File: config.mk
export PLATFORM = asap7
export DESIGN_NAME = lu_or_nor_queue
export DESIGN_NICKNAME = d
export VERILOG_FILES = /design/src/rtl/lu_pkg.sv /design/src/rtl/lu_or_nor_vec.sv /design/src/rtl/lu_or_nor_queue.sv
export SDC_FILE = /design/constraint.sdc
export NUM_CORES = 1
export LEC_CHECK = 0
export BUFFER_PORTS_ARGS = -buffer_cell BUFx2_ASAP7_75t_R
export CORE_MARGIN = 1
export CORE_UTILIZATION = 60
export CORNER = BC
export CTS_BUF_LIST = BUFx4_ASAP7_75t_R BUFx8_ASAP7_75t_R
export DETAILED_ROUTE_END_ITERATION = 8
export PLACE_DENSITY = 0.86
export SLEW_MARGIN = 0
export SYNTH_ARGS = -nofsm -noshare
export SYNTH_HDL_FRONTEND = slang
export SYNTH_SLANG_ARGS = --single-unit
export TNS_END_PERCENT = 20
File: constraint.sdc
# times in ps, capacitances in fF
create_clock -name clk -period 272 [get_ports clk]
set_clock_uncertainty 10 [all_clocks]
set_input_delay 40.8 -clock clk [delete_from_list [all_inputs] [get_ports clk]]
set_output_delay 40.8 -clock clk [all_outputs]
set_load 0.5 [all_outputs]
File: src/rtl/lu_pkg.sv
// Shared definitions for the OR/NOR logic unit issue stage.
package lu_pkg;

    localparam logic SEL_OR  = 1'b0;
    localparam logic SEL_NOR = 1'b1;

    // Default datapath width; the queue itself is parameterised separately.
    localparam int LU_WIDTH = 8;

    typedef struct packed {
        logic                sel;
        logic [LU_WIDTH-1:0] res;
    } lu_entry_t;

    // Reference OR/NOR at the default width.
    function automatic logic [LU_WIDTH-1:0] lu_apply(
        input logic [LU_WIDTH-1:0] a,
        input logic [LU_WIDTH-1:0] b,
        input logic                sel
    );
        logic [LU_WIDTH-1:0] v;
        v = a | b;
        return (sel == SEL_NOR) ? ~v : v;
    endfunction

endpackage

File: src/rtl/lu_or_nor_vec.sv
// WIDTH-bit combinational OR (sel=0) / NOR (sel=1).
module lu_or_nor_vec
    import lu_pkg::*;
#(
    parameter int WIDTH = 8
) (
    input  logic [WIDTH-1:0] a,
    input  logic [WIDTH-1:0] b,
    input  logic             sel,
    output logic [WIDTH-1:0] res
);

    logic [WIDTH-1:0] or_v;

    // Bitwise OR, optionally inverted for NOR.
    always_comb begin
        or_v = a | b;
        res  = (sel == SEL_NOR) ? ~or_v : or_v;
    end

endmodule

File: src/rtl/lu_or_nor_queue.sv
// Issue stage: computes OR/NOR on entry and buffers results in a small FIFO.
//
// Handshake: a transfer happens on a rising edge where valid && ready are both
// high. in_ready depends only on occupancy (no bypass, a full FIFO refuses a
// push even when a pop happens in the same cycle); out_* depend only on stored
// state, so there is no combinational path from in_* to out_*. flush wins over
// both transfers in the same cycle.
module lu_or_nor_queue
    import lu_pkg::*;
#(
    parameter int WIDTH = 8,
    parameter int DEPTH = 4,
    parameter int CNT_W = 16
) (
    input  logic                     clk,
    input  logic                     rst_n,
    input  logic                     flush,
    input  logic                     in_valid,
    output logic                     in_ready,
    input  logic [WIDTH-1:0]         in_a,
    input  logic [WIDTH-1:0]         in_b,
    input  logic                     in_sel,
    output logic                     out_valid,
    input  logic                     out_ready,
    output logic [WIDTH-1:0]         out_res,
    output logic                     out_sel,
    output logic                     out_zero,
    output logic [CNT_W-1:0]         op_count,
    output logic [$clog2(DEPTH):0]   level
);

    localparam int PTR_W = $clog2(DEPTH);
    localparam int LVL_W = PTR_W + 1;
    localparam logic [LVL_W-1:0] LVL_FULL = LVL_W'(DEPTH);

    typedef struct packed {
        logic             sel;
        logic [WIDTH-1:0] res;
    } entry_t;

    entry_t           mem [DEPTH];
    logic [PTR_W-1:0] wr_ptr;
    logic [PTR_W-1:0] rd_ptr;
    logic [WIDTH-1:0] vec_res;
    logic             push;
    logic             pop;
    entry_t           head;

    lu_or_nor_vec #(.WIDTH(WIDTH)) u_vec (
        .a   (in_a),
        .b   (in_b),
        .sel (in_sel),
        .res (vec_res)
    );

    // Handshake qualification; flush suppresses both transfers.
    always_comb begin
        in_ready  = (level != LVL_FULL);
        out_valid = (level != '0);
        push      = in_valid && in_ready && !flush;
        pop       = out_valid && out_ready && !flush;
    end

    // Storage array: written on push only, never reset.
    always_ff @(posedge clk) begin
        if (push) begin
            mem[wr_ptr] <= '{sel: in_sel, res: vec_res};
        end
    end

    // Pointers, occupancy and completed-op counter.
    always_ff @(posedge clk or negedge rst_n) begin
        if (!rst_n) begin
            wr_ptr   <= '0;
            rd_ptr   <= '0;
            level    <= '0;
            op_count <= '0;
        end else if (flush) begin
            wr_ptr   <= '0;
            rd_ptr   <= '0;
            level    <= '0;
            op_count <= '0;
        end else begin
            if (push) begin
                wr_ptr <= wr_ptr + PTR_W'(1);
            end
            if (pop) begin
                rd_ptr <= rd_ptr + PTR_W'(1);
                if (op_count != '1) begin
                    op_count <= op_count + CNT_W'(1);
                end
            end
            if (push && !pop) begin
                level <= level + LVL_W'(1);
            end else if (pop && !push) begin
                level <= level - LVL_W'(1);
            end
        end
    end

    // Head-of-queue view, forced to zero while empty.
    always_comb begin
        head     = mem[rd_ptr];
        out_res  = out_valid ? head.res : '0;
        out_sel  = out_valid ? head.sel : 1'b0;
        out_zero = out_valid && (head.res == '0);
    end

endmodule

==> impl_results.md <==
* Post-DP HPWL at 635 um
* Dominant synthesized flop cell: DFFHQNx1
* Most used cell, CP: AND4x1
* Setup ws final at -3.11 ps
* Mapped cell area at 48.9 um^2
* Fin nets at 471
* Post-route setup TNS at -3.11 ps
* Final Non-Filler Cells at 520
* Worst-margin pin slew at 75.4 ps
* Cts bufs inserted at 9
* Longest Clk Path Bufs at 2
* Initial drt markers at 169
* Worst-path cell chain: BUFx6f -> NAND2x1 -> OA211x2 -> NOR2x1 -> AND4x1 -> AND4x1 -> BUFx2
* Critical path depth in cells at 7
* Die Area at 122 um^2
* Diodes inserted at 0
* Clock share of power at 23.6%
* Yosys warnings at 1
* Fmax at 3.63 GHz
* Gpl congestion at 0.613
* H-tree levels at 3
* Hold path depth at 2
* Required time worst endpoint at 221 ps
* Top cell type's share of synthesized area at 21.5%
* Comb pwr share at 31.7%
* Std-Cell Rows at 33
* Area contributors post-synth: DFFHQNx1, DFFASRHQNx1, NAND2x1, OA21x2, NOR2x1
* Worst Hold End: op_count[15]$_DFFE_PN0P_
* Initial Util at 61.2%
* Via count at 3,476
* RSZ-0062 raised after global routing: yes
* Worst path bufs/invs at 2
* Crit start category: register
* Hold path startpoint: flush
* Hold Crit Class: input pin to register
* Clock root buffer: BUFx4
* Global route overflow at 0
* Final critical-path required period at 275 ps
* Layout cell share with drive strength beyond 1 at 38.3%
* Critical path type: register to output port
* Failing checks: setup timing
* Flop pwr share at 44.7%
* CTS tree: built
* Total Routing Usage GR at 8.92%
* Syn avg cell area at 0.130 um^2
* Worst Path Max Fanout at 26
* PortBufs at 52
* Post-DRT Antenna Nets at 0
* Slowest cell on the critical path: DFFASRHQNx1
* Cells after Synth at 375
* Sw frac at 32.4%
* Slowest Stage Delay on Critical Path at 47 ps
* PwrDens at 17,500 nW/um^2
* Internal power at 659 uW
* Final Power at 975 uW
* Core area at 79.9 um^2
* Via count of the first global-routing pass at 3,230
* FF+latch area at 19.2 um^2
* Multi-input combinational cell area at 25.3 um^2
* Worst-path clk slew at 15 ps
* Critical R2R Launch: op_count[0]$_DFFE_PN0P_
* Reg2reg path depth at 5
* Max-slew violation count at 0
* Synth area leader: DFFHQNx1
* Die width at 11.0 um
* Crit. End Element: output port
* Status: finished, violations left
* # fillers at 443
* Die height at 11.0 um
* Placed Cells at 503
* First-pass GRT wire length at 1.41 mm
* Largest net degree at the start of global routing at 27
* Worst Path Arrival at 224 ps
* FF+latch count, synth at 59
* Post-cts sizing count at 0
* Via/cell ratio at 6.68
* Max Cap Viol at 0
* Hold Vio Cnt, Final at 0
* Worst setup startpoint: rd_ptr[0]$_DFFE_PN0P_
* Net Sw Power at 316 uW
* DRC at 0
* LEAKAGE at 0.0318 uW
* Ys async rst share at 39.0%
* Drt pass-1 iters at 2
* Crit path max-delay family: simple AND/OR/NAND/NOR gates
* Worst R2R Setup Slack at 35 ps
* Final setup viols at 1
* Insertion delay to the later sink of the worst-skew pair at 45 ps
* Peak supply drop at 0.00457 V
* WL final at 857 um
* Synth-to-Final Area Change at 14.3%
* Routed len/inst at 1.65 um
* Worst reg2reg path endpoint: op_count[1]$_DFFE_PN0P_
* Crit share post-route at 101%
* Headroom to the max-slew limit at 76.4%
* I/O pins at 53
* Sink Count at 59
* Post-synth cell types at 38
* Post-synthesis sequential area ratio at 39.3%
[power groups by stage]
stage	Clock, uW	Sequential [uW]	Combinational, uW
after global placement	0	444	303
after global routing	242	440	324
after floorplan	0	439	270
after CTS	231	436	309
after detailed placement	0	445	307
final	230	436	309
[registers in the layout, indices dropped and copies added, names as in the netlist]
| signal | flops |
|---|---|
| level | 3 |
| mem | 36 |
| op_count | 16 |
| rd_ptr | 2 |
| wr_ptr | 2 |
[final cells by class]
type                            instances  share of cell area (%)
Sequential cell                        59                    34.4
Tie cell                               23                    1.80
Clock buffer                           11                    2.01
Clock inverter                          5                   0.652
Inverter                               44                    3.71
Tap cell                               66                    3.44
Timing Repair Buffer                   63                    8.69
Multi-Input combinational cell        249                    45.3
[Yosys cell counts (5+ instances only)]
library cell   n
NAND2x1       57
INVx1         43
OA21x2        40
DFFHQNx1      36
NOR2x1        32
DFFASRHQNx1   23
OA211x2       19
OR3x1         11
AND3x1        10
AO21x1        10
XNOR2x2       10
AND2x2         9
BUFx3          9
OAI21x1        9
OR4x1          9
AOI21x1        7
BUFx2          7
OR2x2          5
[repair_timing]
item,4_1_cts,5_1_grt
pin swaps,1,0
setup buffers,0,0
hold buffers,1,0
setup endpoints to repair,1,1
hold endpoints to repair,23,0
[kinds of logic after synthesis]
logic type / after synthesis / synth area share (%)
AO/OA/AOI/OAI: 95 / 21.6
AND/OR/NAND/NOR: 143 / 26.6
other: 1 / 0.0895
XOR/XNOR: 11 / 3.61
buffers and inverters: 66 / 8.80
flip-flops: 59 / 39.3
[metal layers]
metal	global-route usage (%)	routed length [um]	vias up
M6	0	0	0
M2	19.3	306	1853
M1	-	-	1369
M3	18.5	432	212
M4	2.73	90	42
M7	0	0	-
M5	2.94	28	0
[metrics by stage]
step           utilization (%)  hold slack (ps)  setup slack (ps)  cell area, um^2
6_report                  70.0             2.52             -3.11             55.9
2_1_floorplan                -             13.9              51.2             49.8
5_1_grt                   70.0             2.17             -8.80             55.9
4_1_cts                   70.0             2.11             -2.17             55.9
3_5_place_dp              68.0             31.9              41.3             54.3
3_3_place_gp              68.0             31.7              45.7             54.3
[worst max-delay path by stage]
| stage | end |
|---|---|
| finish | out_zero |
| global route | out_zero |
| CTS | out_zero |
| detailed placement | op_count[1]$_DFFE_PN0P_ |
| global placement | op_count[9]$_DFFE_PN0P_ |
| floorplan | out_zero |
[cells in the final DEF, fill, tap and decap left out, types with 10 or more instances in the layout]
cell type / count
NAND2x1: 57
BUFx2: 53
INVx1: 43
OA21x2: 40
DFFHQNx1: 36
NOR2x1: 32
DFFASRHQNx1: 23
TIEHIx1: 23
OA211x2: 19
OR3x1: 11
BUFx4: 11
AND3x1: 10
XNOR2x2: 10
AO21x1: 10
Note: power is estimated with default switching activity, not from simulation.
